--- src/rtl/uart_tx_arbiter.sv ---
// -----------------------------------------------------------------------------
// uart_tx_arbiter
//
// Round-robin arbiter sharing one uart_tx among NUM_REQ byte sources. One byte
// is accepted at a time over a valid/ready handshake. The accepted byte is
// registered onto o_tx_data, and a one-cycle o_tx_start pulse is issued. The
// arbiter then tracks i_tx_busy through the whole frame before it will accept
// the next byte.
//
// Optional feature (compile-time macro UART_TX_ARB_LOCK_EN):
//   When defined, a byte accepted with i_last low locks the arbiter to that
//   requester until a byte with i_last high is accepted from it.
//   When undefined, i_last is ignored and every byte is arbitrated on its own.
//
// Ports:
//   i_clk       clock
//   i_reset     asynchronous, active-high reset
//   i_valid     [NUM_REQ]            per-requester byte valid
//   i_data      [NUM_REQ*DATA_BITS]  flattened bytes, requester k at [k*DATA_BITS +: DATA_BITS]
//   i_last      [NUM_REQ]            last byte of packet (lock feature only)
//   o_ready     [NUM_REQ]            one-hot accept strobe (combinational)
//   o_grant     [NUM_REQ]            one-hot owner of the frame in flight, 0 when idle
//   o_tx_data   [DATA_BITS]          registered byte to uart_tx.i_data
//   o_tx_start  1                    registered one-cycle start to uart_tx.i_start
//   i_tx_busy   1                    uart_tx.o_busy
// -----------------------------------------------------------------------------
module uart_tx_arbiter #(
   parameter int NUM_REQ   = 4,
   parameter int DATA_BITS = 8
) (
   input  logic                           i_clk,
   input  logic                           i_reset,
   input  logic [NUM_REQ-1:0]             i_valid,
   input  logic [NUM_REQ*DATA_BITS-1:0]   i_data,
   input  logic [NUM_REQ-1:0]             i_last,
   output logic [NUM_REQ-1:0]             o_ready,
   output logic [NUM_REQ-1:0]             o_grant,
   output logic [DATA_BITS-1:0]           o_tx_data,
   output logic                           o_tx_start,
   input  logic                           i_tx_busy
);

   localparam int IDX_W = (NUM_REQ > 1) ? $clog2(NUM_REQ) : 1;
   localparam logic [NUM_REQ-1:0] ONE_HOT_LSB = {{(NUM_REQ-1){1'b0}}, 1'b1};
   localparam logic [IDX_W-1:0]   LAST_RST    = IDX_W'(NUM_REQ - 1);

   typedef enum logic [1:0] {
      ST_IDLE      = 2'd0,
      ST_START     = 2'd1,
      ST_WAIT_BUSY = 2'd2,
      ST_WAIT_DONE = 2'd3
   } state_t;

   state_t                 state_q,   state_d;
   logic [IDX_W-1:0]       last_q,    last_d;
   logic [NUM_REQ-1:0]     grant_q,   grant_d;
   logic [DATA_BITS-1:0]   tx_data_q, tx_data_d;
   logic                   tx_start_q, tx_start_d;

   logic [NUM_REQ-1:0]     elig_s;
   logic [NUM_REQ-1:0]     req_s;
   logic [IDX_W-1:0]       win_s;
   logic                   found_s;
   logic                   accept_s;

`ifdef UART_TX_ARB_LOCK_EN
   logic                   lock_held_q, lock_held_d;
   logic [IDX_W-1:0]       lock_idx_q,  lock_idx_d;

   // A held lock narrows eligibility to the lock owner, even if it is not valid.
   always_comb begin
      if (lock_held_q) begin
         elig_s = ONE_HOT_LSB << lock_idx_q;
      end else begin
         elig_s = {NUM_REQ{1'b1}};
      end
   end
`else
   logic                   unused_last_s;

   // Without locking every requester is always eligible; i_last has no use.
   always_comb begin
      elig_s        = {NUM_REQ{1'b1}};
      unused_last_s = ^i_last;
   end
`endif

   assign req_s = i_valid & elig_s;

   // Round-robin search starting one past the previous winner. Indices wrap
   // with an explicit subtract so non-power-of-2 NUM_REQ never aliases.
   always_comb begin
      int cand;
      found_s = 1'b0;
      win_s   = '0;
      cand    = 0;
      for (int i = 1; i <= NUM_REQ; i++) begin
         cand    = int'(last_q) + i;
         cand    = (cand >= NUM_REQ) ? (cand - NUM_REQ) : cand;
         win_s   = (req_s[IDX_W'(cand)] && !found_s) ? IDX_W'(cand) : win_s;
         found_s = found_s | req_s[IDX_W'(cand)];
      end
   end

   assign accept_s = (state_q == ST_IDLE) && !i_tx_busy && found_s;

   // Ready strobe is combinational and forced low while reset is asserted.
   always_comb begin
      if (accept_s && !i_reset) begin
         o_ready = ONE_HOT_LSB << win_s;
      end else begin
         o_ready = '0;
      end
   end

   // Next-state and next-output logic for the frame sequencer.
   always_comb begin
      state_d    = state_q;
      last_d     = last_q;
      grant_d    = grant_q;
      tx_data_d  = tx_data_q;
      tx_start_d = 1'b0;
`ifdef UART_TX_ARB_LOCK_EN
      lock_held_d = lock_held_q;
      lock_idx_d  = lock_idx_q;
`endif
      case (state_q)
         ST_IDLE: begin
            if (accept_s) begin
               tx_data_d  = i_data[win_s*DATA_BITS +: DATA_BITS];
               grant_d    = ONE_HOT_LSB << win_s;
               last_d     = win_s;
               tx_start_d = 1'b1;
               state_d    = ST_START;
`ifdef UART_TX_ARB_LOCK_EN
               lock_held_d = ~i_last[win_s];
               lock_idx_d  = win_s;
`endif
            end else begin
               state_d = ST_IDLE;
            end
         end
         ST_START: begin
            // Busy is not examined here: the UART only raises it a cycle later.
            state_d = ST_WAIT_BUSY;
         end
         ST_WAIT_BUSY: begin
            if (i_tx_busy) begin
               state_d = ST_WAIT_DONE;
            end else begin
               state_d = ST_WAIT_BUSY;
            end
         end
         ST_WAIT_DONE: begin
            if (!i_tx_busy) begin
               state_d = ST_IDLE;
               grant_d = '0;
            end else begin
               state_d = ST_WAIT_DONE;
            end
         end
         default: begin
            state_d = ST_IDLE;
            grant_d = '0;
         end
      endcase
   end

   // State and registered outputs with asynchronous active-high reset.
   always_ff @(posedge i_clk or posedge i_reset) begin
      if (i_reset) begin
         state_q    <= ST_IDLE;
         last_q     <= LAST_RST;
         grant_q    <= '0;
         tx_data_q  <= '0;
         tx_start_q <= 1'b0;
`ifdef UART_TX_ARB_LOCK_EN
         lock_held_q <= 1'b0;
         lock_idx_q  <= '0;
`endif
      end else begin
         state_q    <= state_d;
         last_q     <= last_d;
         grant_q    <= grant_d;
         tx_data_q  <= tx_data_d;
         tx_start_q <= tx_start_d;
`ifdef UART_TX_ARB_LOCK_EN
         lock_held_q <= lock_held_d;
         lock_idx_q  <= lock_idx_d;
`endif
      end
   end

   assign o_grant    = grant_q;
   assign o_tx_data  = tx_data_q;
   assign o_tx_start = tx_start_q;

endmodule

--- config.mk ---
export PLATFORM = ihp-sg13g2
export DESIGN_NAME = uart_tx_arbiter
export DESIGN_NICKNAME = d
export VERILOG_FILES = /design/src/rtl/uart_tx_arbiter.sv
export SDC_FILE = /design/constraint.sdc
export NUM_CORES = 1
export LEC_CHECK = 0
export BUFFER_PORTS_ARGS = -buffer_cell sg13g2_buf_2
export CAP_MARGIN = 15
export CORE_MARGIN = 17
export CORE_UTILIZATION = 45
export DETAILED_ROUTE_END_ITERATION = 8
export GPL_TIMING_DRIVEN = 0
export HOLD_SLACK_MARGIN = 0.05
export PLACE_DENSITY = 0.83
export SETUP_SLACK_MARGIN = 0.3
export SYNTH_ARGS = -nofsm -noshare
export SYNTH_HDL_FRONTEND = slang
export SYNTH_SLANG_ARGS = --single-unit
--- constraint.sdc ---
create_clock -name i_clk -period 3.8 [get_ports i_clk]
set_clock_uncertainty 0.1 [all_clocks]
set_input_delay 0.19 -clock i_clk [delete_from_list [all_inputs] [get_ports i_clk]]
set_output_delay 0.19 -clock i_clk [all_outputs]
set_load 0.005 [all_outputs]
# After elaboration in Yosys (flattened, before gate mapping)
# Index checks and enable logic that the tools add are counted.
[word_totals] register_bits=17 input_bits=43 out_inout_bits=17 word_cells=76
[classes] addsub=8 order_cmp=8 eq_ne=5 n_shift=2 muxes=30 bitwise=3 n_reduce_logical=15
[op_table] op="$shiftx 32x6->8" n=1
[op_table] op="$mux 2" n=9
[op_table] op="$lt 2x4->1 const B" n=4
[op_table] op="$mux 1" n=12
[op_table] op="$mux 4" n=3
[op_table] op="$ge 3x3->1 const B" n=3
[op_table] op="$bmux 1 s2" n=4
[op_table] op="$pmux 2 s4" n=1
[op_table] op="$pmux 4 s2" n=1
[op_table] op="$sub 2x1->2 const B" n=4
[op_table] op="$add 2x2->3 const B" n=2
[op_table] op="$logic_and 1x1->1" n=6
[op_table] op="$logic_not 1->1" n=5
[op_table] op="$add 2x3->4 const B" n=1
[op_table] op="$eq 2x2->1 const B" n=2
[op_table] op="$ge 4x3->1 const B" n=1
[op_table] op="$ne 2x2->1 const B" n=2
[op_table] op="$shl 1x2->4 const A" n=1
[op_table] op="$add 2x1->3 const B" n=1
[op_table] op="$or 1x1->1" n=3
[op_table] op="$reduce_and 3->1" n=1
[op_table] op="$eq 2x1->1 const B" n=1
[op_table] op="$logic_not 2->1" n=1
[op_table] op="$reduce_and 2->1" n=1
[op_table] op="$reduce_bool 2->1" n=1

# Longest topological paths before layout
# Gate-level depths: netlist (run 1).
[logic_depth] ltp_word=14 depth_mapped=7 mapped_depth_nobuf=6

# Least setup slack after synthesis (run 1)
# OpenSTA, ideal clock, no wires.
[synth_timing] path_type="register to register" startpoint="reg last_q[1]" endpoint="reg tx_data_q[0], in the netlist o_tx_data[0]" setup_time_ps=128 t_arrival_ps=1068 required_time_ps=3572 path_slack_ps=2504 stages_incl_launch_ff=8 path_buffers=2 period_less_slack_ps=1296 cell_sequence="dfrbpq_1 > buf_8 > nand3b_1 > and3_2 > nor3_2 > buf_8 > mux2_1 > a22oi_1"
[synth_between] elab_chain_len=12 elab_cells_between_ends=44 cone_classes="add/sub (8); order compare (4); shift (1); mux (20); bitwise (3); reduce/logical (8)"
[synth_lines] element="start: declaration" line="55" source="logic [IDX_W-1:0] last_q, last_d;"
[synth_lines] element="start signal: assignment" line="183" source="last_q <= last_d;"
[synth_lines] element="$add 2x1->3 / $add 2x2->3 (equally long branches)" line="98" source="cand = int'(last_q) + i;"
[synth_lines] element="$ge 3x3->1 / $sub 2x1->2 (equally long branches)" line="99" source="cand = (cand >= NUM_REQ) ? (cand - NUM_REQ) : cand;"
[synth_lines] element="$mux 2" line="99"
[synth_lines] element="$bmux 1 s2" line="100, 101"
[synth_lines] element="$mux 1 (implied by the code) (2 in a row)" line="100, 101"
[synth_lines] element="$logic_not 1->1 / $or 1x1->1 (equally long branches)" line="100, 101"
[synth_lines] element="$logic_and 1x1->1, or another cell as far along" line="100" source="win_s = (req_s[IDX_W'(cand)] && !found_s) ? IDX_W'(cand) : win_s;"
[synth_lines] element="$mux 2, or another cell as far along" line="100"
[synth_lines] element="$mux 2 / $logic_and 1x1->1 (equally long branches)" line="100"
[synth_lines] element="$mux 2" line="100"
[synth_lines] element="$shiftx 32x6->8" line="130" source="tx_data_d = i_data[win_s*DATA_BITS +: DATA_BITS];"
[synth_lines] element="end signal: assignment" line="185" source="tx_data_q <= tx_data_d;"
[synth_lines] element="end: declaration" line="57" source="logic [DATA_BITS-1:0] tx_data_q, tx_data_d;"
# Several ways; a longest one is shown, not always the timed one. The select of a mux whose other input is x is not followed.
# A chain may end at the register's enable or synchronous reset.

# Final worst setup path (run 1)
[layout_timing] startpoint="reg last_q[0]" endpoint="out o_ready[2]"
[layout_between] elab_chain_len=13 elab_cells_between_ends=45 cone_classes="add/sub (8); order compare (4); shift (1); mux (21); bitwise (3); reduce/logical (8)"
[layout_lines] element="$add 2x1->3 / $add 2x2->3 (equally long branches)" line="98"
[layout_lines] element="$ge 3x3->1 / $sub 2x1->2 (equally long branches)" line="99"
[layout_lines] element="$mux 2" line="99"
[layout_lines] element="$bmux 1 s2" line="100, 101"
[layout_lines] element="$mux 1 (implied by the code) (2 in a row)" line="100, 101"
[layout_lines] element="$logic_not 1->1 / $or 1x1->1 (equally long branches)" line="100, 101"
[layout_lines] element="$logic_and 1x1->1, or another cell as far along" line="100"
[layout_lines] element="$mux 2, or another cell as far along" line="100"
[layout_lines] element="$mux 2 / $logic_and 1x1->1 (equally long branches)" line="100"
[layout_lines] element="$mux 2" line="100"
[layout_lines] element="$shl 1x2->4" line="110" source="o_ready = ONE_HOT_LSB << win_s;"
[layout_lines] element="$mux 4 *" line="109" source="if (accept_s && !i_reset) begin"
[layout_lines] element="end: declaration" line="36" source="output logic [NUM_REQ-1:0] o_ready,"
# Mark *: on every way between the ends. The rest lies on a longest branch, timed or not. The select of a mux whose other input is x is not followed.

==> out/qor.yml, run 1 <==
placement:
  globalplace.congestion: 0.511
  port_bufs: 55
  dpl-instance-area_sq_um: 2880
  detailedPlacementHpwl_um: 4270
grt:
  maximum_number_of_pins_on_one_net_before_global_route_repair: 9
  total_routing_usage_gr_pct: 6.78
  via_count_of_the_first_global_routing_pass: 1355
  global_route.overflow_total: 0
  initial_antenna_violation_count: 0
  grt_first_pass_wirelength_um: 8170
cells_and_area:
  layout-area-overhead-vs-synth_pct: 30.7
  antennaDiodeCount: 0
  drive_above_1_share_pct: 31.2
  final_layout_net_count: 276
  final_design_area_no_fill_sq_um: 2960
  final_core_utilization_pct: 61.8
logic_synthesis:
  yosys_most_used_dff: "sg13g2_dfrbpq_1"
  synth.largest_area_cell: "sg13g2_dfrbpq_1"
  syn-mean-instance-area_sq_um: 14.5
  synth.net_count: 199
  synth_top_cells_by_count: "25 x sg13g2_inv_1, 21 x sg13g2_o21ai_1, 18 x sg13g2_a221oi_1"
  sequential_share_of_the_synthesized_area_pct: 36.7
  post_synth_main_area_contributors: "sg13g2_dfrbpq_1 37%, sg13g2_a221oi_1 12%, sg13g2_o21ai_1 8.4%"
  synth_mux_area_share_pct: 7.68
  synth_seq_cells: 17
  synth-compound-area-share_pct: 25.0
  synth_comb_area_leader: "compound AO/OA/AOI/OAI gates"
  syn-cell-area_sq_um: 2270
  yosys_warnings: 1
  synth-simple-area-share_pct: 18.6
  yosys.area.top_type_share_pct: 36.7
  synth_most_common_cell: "sg13g2_inv_1"
  netlist-cell-type-count: 25
  netlist_instances: 156
  post_synth_xor_area_fraction_pct: 0
cts:
  number_of_clock_buffers_inserted_by_tritoncts: 5
  cts-resized-gates: 0
  cts_tree: "done"
  cts_post_setup_buffers_inserted: 0
  cts-root-buf: "sg13g2_buf_4"
  cts.reportedPaths.clkPinSlew_ns: 0.04
  cts_hold_repair.buffers: 0
  cts.htree.levels: 2
  clock_latency_ns: 0.18
  clock-sinks: 17
  clock_tree.buffer_depth: 2
worst_setup_path:
  cp.required_ns: 3.51
  r2r-start: "last_q[0]"
  critical_path.max_fanout: 8
  reg2reg_slack_ns: 1.98
  setup.worst_path.start_class: "flip-flop"
  endpoint: "o_ready[2]"
  crit_arrival_ns: 1.68
  crit_path_start: "last_q[0]"
  reg2regPathDepth: 9
  worst_r2r_endpoint: "o_tx_data[0]"
  end_kind: "output port"
  crit_type: "flip-flop to output port"
detailed_routing:
  drt_first_pass_iters: 4
  first_iter_violations: 44
  totalWireLength_um: 5220
  remaining_drc_errors: 0
  ant_nets: 0
  avgViaCountPerCell: 5.67
  number_of_vias_in_the_routed_layout: 1326
  route.detailed.wl_per_inst_um: 22.3
timing:
  fin_crit_sh_pct: 51.9
  hold_viol_final: 0
  timing.fmax_mhz: 507
  setup_viol: 0
  fin_tns_setup_ns: 0
  layout_min_cycle_time_ns: 1.97
  rsz_0062_raised_after_global_routing: "false"
  fanout_violations: 0
  worst_slew_pin_tran_ns: 0.394
  maxSlewHeadroom_pct: 84.3
  slew_violations: 0
power_and_ir_drop:
  pwr_density_cell_nw_per_um2: 269
  power.sequential.fraction_pct: 46.6
  power.switching_fraction_pct: 28.6
  comb_power_share_pct: 42.0
  p_leak_nw: 129
  power.net_switching_mw: 0.229
  irDropWorstVdd_mv: 1.60
  cellInternalPower_mw: 0.570
  clock_group_share_of_total_power_pct: 11.4
min_path:
  hold_path.class: "input port to flip-flop"
floorplan:
  design.die.area_sq_um: 11000
  rows: 18
  chipWidth_um: 105
  design.core.area_sq_um: 4800
  io_pins: 60
  initial_core_utilization_pct: 47.2
  tap_cells: 0
  dieHeight_um: 105
outcome:
  outcome: "completed"
run:
  cap_violations: 0
## per-stage QoR
step                      cells  hold slack, ns  total power, mW  setup slack (ns)
after floorplan             156           0.174            0.589              2.50
after global placement      211           0.179            0.690              2.28
after detailed placement    226           0.183            0.711              1.98
after CTS                   234           0.107            0.804              1.80
after global routing        234           0.103            0.857              1.67
final                       234           0.116            0.799              1.83
## sequential cells by signal, summed over array words and instances, names as in the netlist
register,cells
o_tx_start,1
last_q,2
o_tx_data,8
state_q,2
o_grant,4
## final cells by class
cell class,instances,area [sq um]
buffer,12,136
clock buffer,5,72.6
clock inverter,3,16.3
fill,280,1840
inverter,25,136
multi-input combinational,102,1160
sequential,17,833
timing repair buffer,70,608
## worst min path at each step
stage	from	endpoint	slack, ns	cells past startpoint
after floorplan	o_grant[2]	o_grant[2]	0.17	2
after global placement	o_grant[3]	o_grant[3]	0.18	2
after detailed placement	o_grant[2]	o_grant[2]	0.18	2
after CTS	i_tx_busy	state_q[0]	0.11	2
after global routing	i_tx_busy	state_q[0]	0.10	2
final	i_tx_busy	state_q[0]	0.12	2
## cells in the final DEF (no fill, tap or decap), drive strengths merged
| master | count |
|---|---|
| nor3 | 3 |
| a22oi | 6 |
| dfrbpq | 17 |
| nand3b | 2 |
| nand2b | 5 |
| a221oi | 18 |
| nand3 | 5 |
| or4 | 4 |
| mux2 | 9 |
| and2 | 3 |
| nor2 | 10 |
| nor2b | 3 |
| nand2 | 6 |
| buf | 87 |
| a21oi | 2 |
| o21ai | 21 |
| inv | 28 |
| and3 | 3 |
| a21o | 2 |
## power groups by stage
stage | clock network [mW] | logic (mW) | registers [mW]
detailed placement | 0 | 0.336 | 0.374
CTS | 0.0938 | 0.337 | 0.373
finish | 0.0911 | 0.336 | 0.372
floorplan | 0 | 0.218 | 0.371
global route | 0.106 | 0.373 | 0.378
global placement | 0 | 0.317 | 0.373
## cells by family after synthesis
family / after synthesis
buffers and inverters: 37
AND/OR/NAND/NOR: 44
AO/OA/AOI/OAI: 49
multiplexers: 9
flip-flops: 17
## per-layer routing
metal / routed length, um / track usage [%] / vias to the layer above
Metal1: - / - / 730
Metal2: 3030 / 18.9 / 559
Metal3: 2020 / 9.42 / 35
Metal4: 148 / 0 / 2
Metal5: 23 / 0 / -
## critical path, stage by stage, from the launching register on
cell and delay [ns]:
sg13g2_dfrbpq_1 0.19, sg13g2_buf_8 0.08, sg13g2_buf_1 0.15, sg13g2_nand3b_1 0.11
sg13g2_and3_2 0.12, sg13g2_nor3_2 0.30, sg13g2_buf_8 0.16, sg13g2_buf_1 0.18
sg13g2_and2_1 0.13, sg13g2_buf_2 0.07
Note: power is estimated with default switching activity, not from simulation.
==> run 2: changes to the inputs <==
Settings changed: ABC_AREA set to 1, CORE_UTILIZATION 45 to 44, PLACE_DENSITY 0.83 to 0.85.
Clock period 3.8 ns to 1.6 ns, I/O delays scaled along.
==> run 2 against run 1 <==
Net effect:
- critical endpoint is now o_tx_data[3]
- final cell count increased by 30%
- sequential share of layout area down 7.2 points
- critical path type is now flip-flop to flip-flop
- non-clock buffer count grew 47
- final area up 35%
- routed wire length grew 75%
- utilization is 22 points higher
- global-route usage rose by 2.3 points
- hold slack worse by 0.053 ns
- the run now ends with setup timing unresolved
- area after synthesis down 3.2%
- register-to-register slack lost 2.3 ns
- die area shrank 0.67%
==> out/qor.yml, run 2 <==
cts:
  number_of_clock_buffers_inserted_by_tritoncts: 5  # unchanged
  cts-root-buf: "sg13g2_buf_4"
  cts.reportedPaths.clkPinSlew_ns: 0.05  # about the same
  clock_tree.buffer_depth: 2  # unchanged
  cts.htree.levels: 2  # unchanged
  clock_latency_ns: 0.19  # about the same
  cts_tree: "done"
  clock-sinks: 17  # unchanged
placement:
  dp_worst_setup_slack_ns: -0.541  # -2.52 ns
  detailedPlacementHpwl_um: 4320  # +1.2%
  globalplace.congestion: 0.475  # -7.2%
  port_bufs: 55  # unchanged
timing:
  slew_violations: 0  # unchanged
  setup_viol: 20  # +20
  timing.fmax_mhz: 527
  layout_min_cycle_time_ns: 1.90
  worst_slew_pin_tran_ns: 0.284  # -0.110 ns
  rsz_0062_raised_after_global_routing: "true"
  fin_crit_sh_pct: 119
  post-route-worst-setup-slack_ns: -0.299  # -2.13 ns
  fanout_violations: 0  # unchanged
  maxSlewHeadroom_pct: 88.7  # +4.4 points
  hold_viol_final: 0  # unchanged
logic_synthesis:
  synth.net_count: 216  # +8.5%
  sequential_share_of_the_synthesized_area_pct: 37.9  # +1.2 points
  netlist_instances: 173  # +11%
  yosys.area.top_type_share_pct: 37.9  # +1.2 points
  synth_most_common_cell: "sg13g2_nand2_1"
  yosys_warnings: 1  # unchanged
  syn-cell-area_sq_um: 2200  # -3.2%
  post_synth_main_area_contributors: "sg13g2_dfrbpq_1 38%, sg13g2_nand2_1 12%, sg13g2_nand3_1 11%"
  synth_seq_cells: 17  # unchanged
  synth.largest_area_cell: "sg13g2_dfrbpq_1"
  synth_top_cells_by_count: "37 x sg13g2_nand2_1, 26 x sg13g2_nand3_1, 18 x sg13g2_nor2_1"
  netlist-cell-type-count: 22  # -12%
  yosys_most_used_dff: "sg13g2_dfrbpq_1"
  syn-mean-instance-area_sq_um: 12.7  # -13%
floorplan:
  chipWidth_um: 105  # -0.34%
  rows: 18  # unchanged
  dieHeight_um: 105  # -0.34%
  initial_core_utilization_pct: 46.0  # -1.2 points
  design.core.area_sq_um: 4770  # -0.68%
  tap_cells: 0  # unchanged
  design.die.area_sq_um: 10900  # -0.67%
  io_pins: 60  # unchanged
detailed_routing:
  metal2_length_um: 4160  # +37%
  drt_first_pass_iters: 4  # unchanged
  remaining_drc_errors: 0  # unchanged
  first_iter_violations: 238  # +440%
  metal4RoutedLength_um: 1560  # +960%
  ant_nets: 0  # unchanged
  dr_wl_metal3_um: 3360  # +66%
  number_of_vias_in_the_routed_layout: 1860  # +40%
  avgViaCountPerCell: 6.12  # +8.0%
  totalWireLength_um: 9130  # +75%
  route.detailed.wl_per_inst_um: 30.0  # +34%
cells_and_area:
  commonest_cells_after_routing_fill_and_taps_aside: "66 x sg13g2_buf_2, 40 x sg13g2_buf_1, 29 x sg13g2_nand2_2"
  largest_register_ffs: 8  # unchanged
  final_layout_net_count: 346  # +25%
  drive_above_1_share_pct: 47.7  # +17 points
  final_common_cell: "sg13g2_buf_2"
  layout-area-overhead-vs-synth_pct: 82.3
  antennaDiodeCount: 0  # unchanged
run:
  cap_violations: 0  # unchanged
worst_setup_path:
  setup.worst_path.start_class: "flip-flop"
  crit_top_cell: "sg13g2_nand2_2"
  cp_max_delay_cell: "sg13g2_dfrbpq_2"
  reg2regPathDepth: 19  # +10
  path_buf_inv: 6  # +1
  critical_path.max_fanout: 8  # unchanged
  cp_num_cells: 19  # +10
  critical_path_cell_list: "buf_8 > buf_16 > inv_8 > nand2_2 > nand2_2 > nand2_2 > nand2_2 > nor2_2 > buf_1 > nand3_1 > nand2_2 > nand2_2 > nor2_2 > buf_2 > buf_8 > nand2_1 > nand3_1 > nor2b_1 > nor2b_1"
  critPathTopFamily: "simple AND/OR/NAND/NOR gates"
  end_kind: "flip-flop"
  crit_type: "flip-flop to flip-flop"
  crit_path_max_incr_delay_ns: 0.20  # -0.10 ns
  cp.required_ns: 1.56  # -1.95 ns
  crit_arrival_ns: 1.86  # +0.18 ns
grt:
  total_routing_usage_gr_pct: 9.05  # +2.3 points
  initial_antenna_violation_count: 0  # unchanged
  maximum_number_of_pins_on_one_net_before_global_route_repair: 9  # unchanged
  grt_first_pass_wirelength_um: 10600  # +30%
  global_route.overflow_total: 0  # unchanged
  via_count_of_the_first_global_routing_pass: 1577  # +16%
outcome:
  violations: "setup timing"
  outcome: "finished, violations left"
min_path:
  hold_path.class: "input port to flip-flop"
  min_path_cells: 5  # +3
-- run 2: final cells by class --
| type | instances | area [sq um] |
|---|---|---|
| Sequential cell | 17 | 835 |
| Fill cell | 151 | 766 |
| Timing Repair Buffer | 123 | 1490 |
| Multi-Input combinational cell | 139 | 1350 |
| Inverter | 11 | 90.7 |
| Buffer | 6 | 149 |
| Clock buffer | 5 | 72.6 |
| Clock inverter | 3 | 16.3 |
-- run 2: cells by family after synthesis --
kind of cell / after synthesis / share of synthesized area [%]
compound gates: 15 / 6.36
xor+xnor: 2 / 1.32
buf+inv: 17 / 6.86
flops: 17 / 37.9
simple gates: 122 / 47.5
-- run 2: metrics by stage --
stage / std cells / utilization, % / setup TNS (ns) / area, sq um / hold slack (ns)
detailed placement: 236 / 59.1 / -6.36 / 2820 / 0.181
finish: 304 / 83.9 / -4.47 / 4000 / 0.0636
CTS: 282 / 74.0 / -1.64 / 3530 / 0.0532
global placement: 228 / 57.8 / 0 / 2760 / 0.176
global route: 304 / 83.9 / -6.54 / 4000 / 0.0649
floorplan: 173 / - / 0 / 2260 / 0.0872
-- run 2: repair_timing --
item	in CTS	in global routing
endpoints found under the setup margin	20	20
endpoints found under the hold margin	2	0
pin swaps	16	23
gates resized for setup	50	43
hold buffers	2	0
setup buffers	36	22
-- run 2: path summary, 6_finish.rpt --
check	startpoint	endpoint	slack (ns)
worst min register to register	o_grant[2]	o_grant[2]	0.21
min in group asynchronous	i_reset	o_tx_data[7]	0.11
worst min-delay path	i_data[12]	o_tx_data[4]	0.06
worst max-delay path	last_q[0]	o_tx_data[3]	-0.30
max in group asynchronous	i_reset	o_grant[0]	0.63
worst max register to register	last_q[0]	o_tx_data[3]	-0.30
-- run 2: worst register-to-register path, stage by stage, from the launching register on --
cell	delay, ns
sg13g2_dfrbpq_2	0.20
sg13g2_buf_8	0.07
sg13g2_buf_16	0.07
sg13g2_inv_8	0.03
sg13g2_nand2_2	0.03
sg13g2_nand2_2	0.06
sg13g2_nand2_2	0.04
sg13g2_nand2_2	0.08
sg13g2_nor2_2	0.12
sg13g2_buf_1	0.09
sg13g2_nand3_1	0.12
sg13g2_nand2_2	0.06
sg13g2_nand2_2	0.11
sg13g2_nor2_2	0.12
sg13g2_buf_2	0.11
sg13g2_buf_8	0.09
sg13g2_nand2_1	0.07
sg13g2_nand3_1	0.08
sg13g2_nor2b_1	0.05
sg13g2_nor2b_1	0.06
-- run 2: routing by layer --
| layer | GRT usage, % | up-vias | part of all wire, % |
|---|---|---|---|
| Metal1 | - | 830 | - |
| Metal2 | 25.2 | 832 | 46 |
| Metal3 | 11.9 | 190 | 37 |
| Metal4 | 1.03 | 8 | 17 |
| Metal5 | 0 | - | 0.44 |
Power of run 2 is left out: the tool's default activity adds up to more than one toggle a clock period on the data nets, which glitch-free logic cannot reach.
==> run 3: changes to the inputs <==
Settings changed: ABC_AREA 1 to not set, CORE_UTILIZATION 44 to 45, PLACE_DENSITY 0.85 to 0.86.
==> run 3 against run 2 <==
Net effect:
- the flow now finishes without violations
- final cell count down 13%
- sequential share of layout area increased by 2.7 points
- global-route usage shrank 0.32 points
- clock-buffer cell count unchanged
- first-iteration DRC count down 50%
- register-to-register slack gained 0.42 ns
- highest routed layer is now Metal4
==> out/qor.yml, run 3 (synthesis gave the netlist of run 1 again) <==
run:
  cap_violations: 0  # unchanged
floorplan:
  chipWidth_um: 105  # +0.34%
  design.core.area_sq_um: 4800  # +0.68%
  design.die.area_sq_um: 11000  # +0.68%
  io_pins: 60  # unchanged
  rows: 18  # unchanged
  dieHeight_um: 105  # +0.34%
  initial_core_utilization_pct: 47.2  # +1.2 points
  tap_cells: 0  # unchanged
timing:
  timing.fmax_mhz: 674  # +28%
  worst_slew_pin_tran_ns: 0.241  # -0.0428 ns
  setup_viol: 0  # -100%
  post-route-worst-setup-slack_ns: 0.117  # +0.416 ns
  maxSlewHeadroom_pct: 90.4  # +1.7 points
  rsz_0062_raised_after_global_routing: "true"
  fin_crit_sh_pct: 92.7  # -26 points
  fanout_violations: 0  # unchanged
  slew_violations: 0  # unchanged
  fin_worst_hold_slack_ns: 0.0565  # -0.00708 ns
  hold_viol_final: 0  # unchanged
  layout_min_cycle_time_ns: 1.48  # -0.416 ns
cts:
  cts.htree.levels: 2  # unchanged
  cts_tree: "done"
  clock-sinks: 17  # unchanged
  clock_tree.buffer_depth: 2  # unchanged
  cts-root-buf: "sg13g2_buf_4"
  cts.reportedPaths.clkPinSlew_ns: 0.04  # about the same
  clock_latency_ns: 0.19  # about the same
  number_of_clock_buffers_inserted_by_tritoncts: 5  # unchanged
placement:
  dpl-instance-area_sq_um: 2880  # +2.1%
  port_bufs: 55  # unchanged
  globalplace.congestion: 0.520  # +9.6%
  dp_worst_setup_slack_ns: -0.224  # +0.317 ns
  detailedPlacementHpwl_um: 4350  # +0.84%
cells_and_area:
  final_design_area_no_fill_sq_um: 3550  # -11%
  commonest_cells_after_routing_fill_and_taps_aside: "60 x sg13g2_buf_2, 28 x sg13g2_inv_1, 27 x sg13g2_buf_1"
  final_layout_net_count: 306  # -12%
  layout-area-overhead-vs-synth_pct: 56.5
  filler_cell_count_in_the_final_layout: 204  # +35%
  largest_register_ffs: 8  # unchanged
  drive_above_1_share_pct: 35.2  # -12 points
  final_common_cell: "sg13g2_buf_2"
  final_core_utilization_pct: 73.9  # -10 points
  antennaDiodeCount: 0  # unchanged
worst_setup_path:
  end_kind: "flip-flop"
  crit_arrival_ns: 1.43  # -0.43 ns
  cp.required_ns: 1.55  # about the same
  r2r-start: "last_q[1]"
  setup.worst_path.start_class: "flip-flop"
  crit_type: "flip-flop to flip-flop"
  crit_path_start: "last_q[1]"
  critical_path.max_fanout: 8  # unchanged
  reg2reg_slack_ns: 0.12  # +0.42 ns
detailed_routing:
  remaining_drc_errors: 0  # unchanged
  ant_nets: 0  # unchanged
  route.detailed.wl_per_inst_um: 25.9  # -14%
  first_iter_violations: 120  # -50%
  avgViaCountPerCell: 6.11  # -0.20%
  drt_first_pass_iters: 4  # unchanged
  totalWireLength_um: 6840  # -25%
  number_of_vias_in_the_routed_layout: 1612  # -13%
power_and_ir_drop:
  p_leak_nw: 115
  power.switching_fraction_pct: 29.5
  power.sequential.fraction_pct: 38.9
  pwr_density_cell_nw_per_um2: 644
  power_mw: 2.29
  comb_power_share_pct: 51.3
  irDropWorstVdd_mv: 3.81
  clock_group_share_of_total_power_pct: 9.8
  cellInternalPower_mw: 1.61
  power.net_switching_mw: 0.674
outcome:
  outcome: "completed"
grt:
  via_count_of_the_first_global_routing_pass: 1558  # -1.2%
  total_routing_usage_gr_pct: 8.74  # -0.32 points
  global_route.overflow_total: 0  # unchanged
  maximum_number_of_pins_on_one_net_before_global_route_repair: 9  # unchanged
  initial_antenna_violation_count: 0  # unchanged
  grt_first_pass_wirelength_um: 10500  # -1.6%
min_path:
  worst_hold_startpoint: "i_data[2]"
  hold_path.class: "input port to flip-flop"
==> run 3: cell type report <==
class | instances | area (sq um) | share of cell area, %
Clock inverter | 3 | 16.3 | 0.460
Timing Repair Buffer | 100 | 1160 | 32.7
Buffer | 12 | 140 | 3.94
Multi-Input combinational cell | 102 | 1190 | 33.5
Clock buffer | 5 | 72.6 | 2.04
Inverter | 25 | 136 | 3.83
Sequential cell | 17 | 835 | 23.5
==> run 3: stage by stage <==
stage / setup TNS, ns / instances
6_report: 0 / 264
5_1_grt: 0 / 264
4_1_cts: 0 / 258
3_5_place_dp: -1.18 / 226
3_3_place_gp: 0 / 211
2_1_floorplan: 0 / 156
==> run 3: worst max-delay path, cell delays in order (launching register included) <==
cell and delay, ns:
sg13g2_dfrbpq_1 0.19, sg13g2_buf_8 0.08, sg13g2_buf_16 0.07, sg13g2_mux2_1 0.16, sg13g2_buf_1 0.07, sg13g2_buf_2 0.08
sg13g2_buf_8 0.08, sg13g2_a221oi_1 0.16, sg13g2_o21ai_1 0.08, sg13g2_mux2_1 0.16, sg13g2_a22oi_1 0.11
==> run 3: power by group through the flow <==
stage	registers [mW]	clock network, mW	logic [mW]
2_1_floorplan	0.882	0	0.517
3_3_place_gp	0.884	0	0.751
3_5_place_dp	0.890	0	0.804
4_1_cts	0.887	0.228	1.05
5_1_grt	0.901	0.248	1.25
6_report	0.889	0.225	1.17
==> run 3: path summary, 6_finish.rpt <==
| path | endpoint | cells past startpoint |
|---|---|---|
| max | o_tx_data[0] | 10 |
| min | o_tx_data[2] | 3 |
| max reg2reg | o_tx_data[0] | 10 |
| min reg2reg | o_grant[2] | 2 |
| max in group asynchronous | o_grant[0] | 4 |
| min in group asynchronous | state_q[0] | 3 |
==> run 3: what timing repair did <==
action | CTS | global route
pin swaps | 10 | 9
endpoints found under the hold margin | 8 | 0
hold buffers | 13 | 0
setup endpoints to repair | 16 | 15
setup buffers | 11 | 6
resized for setup | 27 | 7
==> run 3: metal layers <==
metal	vias up	wire length (um)	track usage [%]
Metal1	789	-	-
Metal2	745	3600	24.4
Metal3	78	2780	12.0
Metal4	0	453	0.134
Metal5	-	0	0
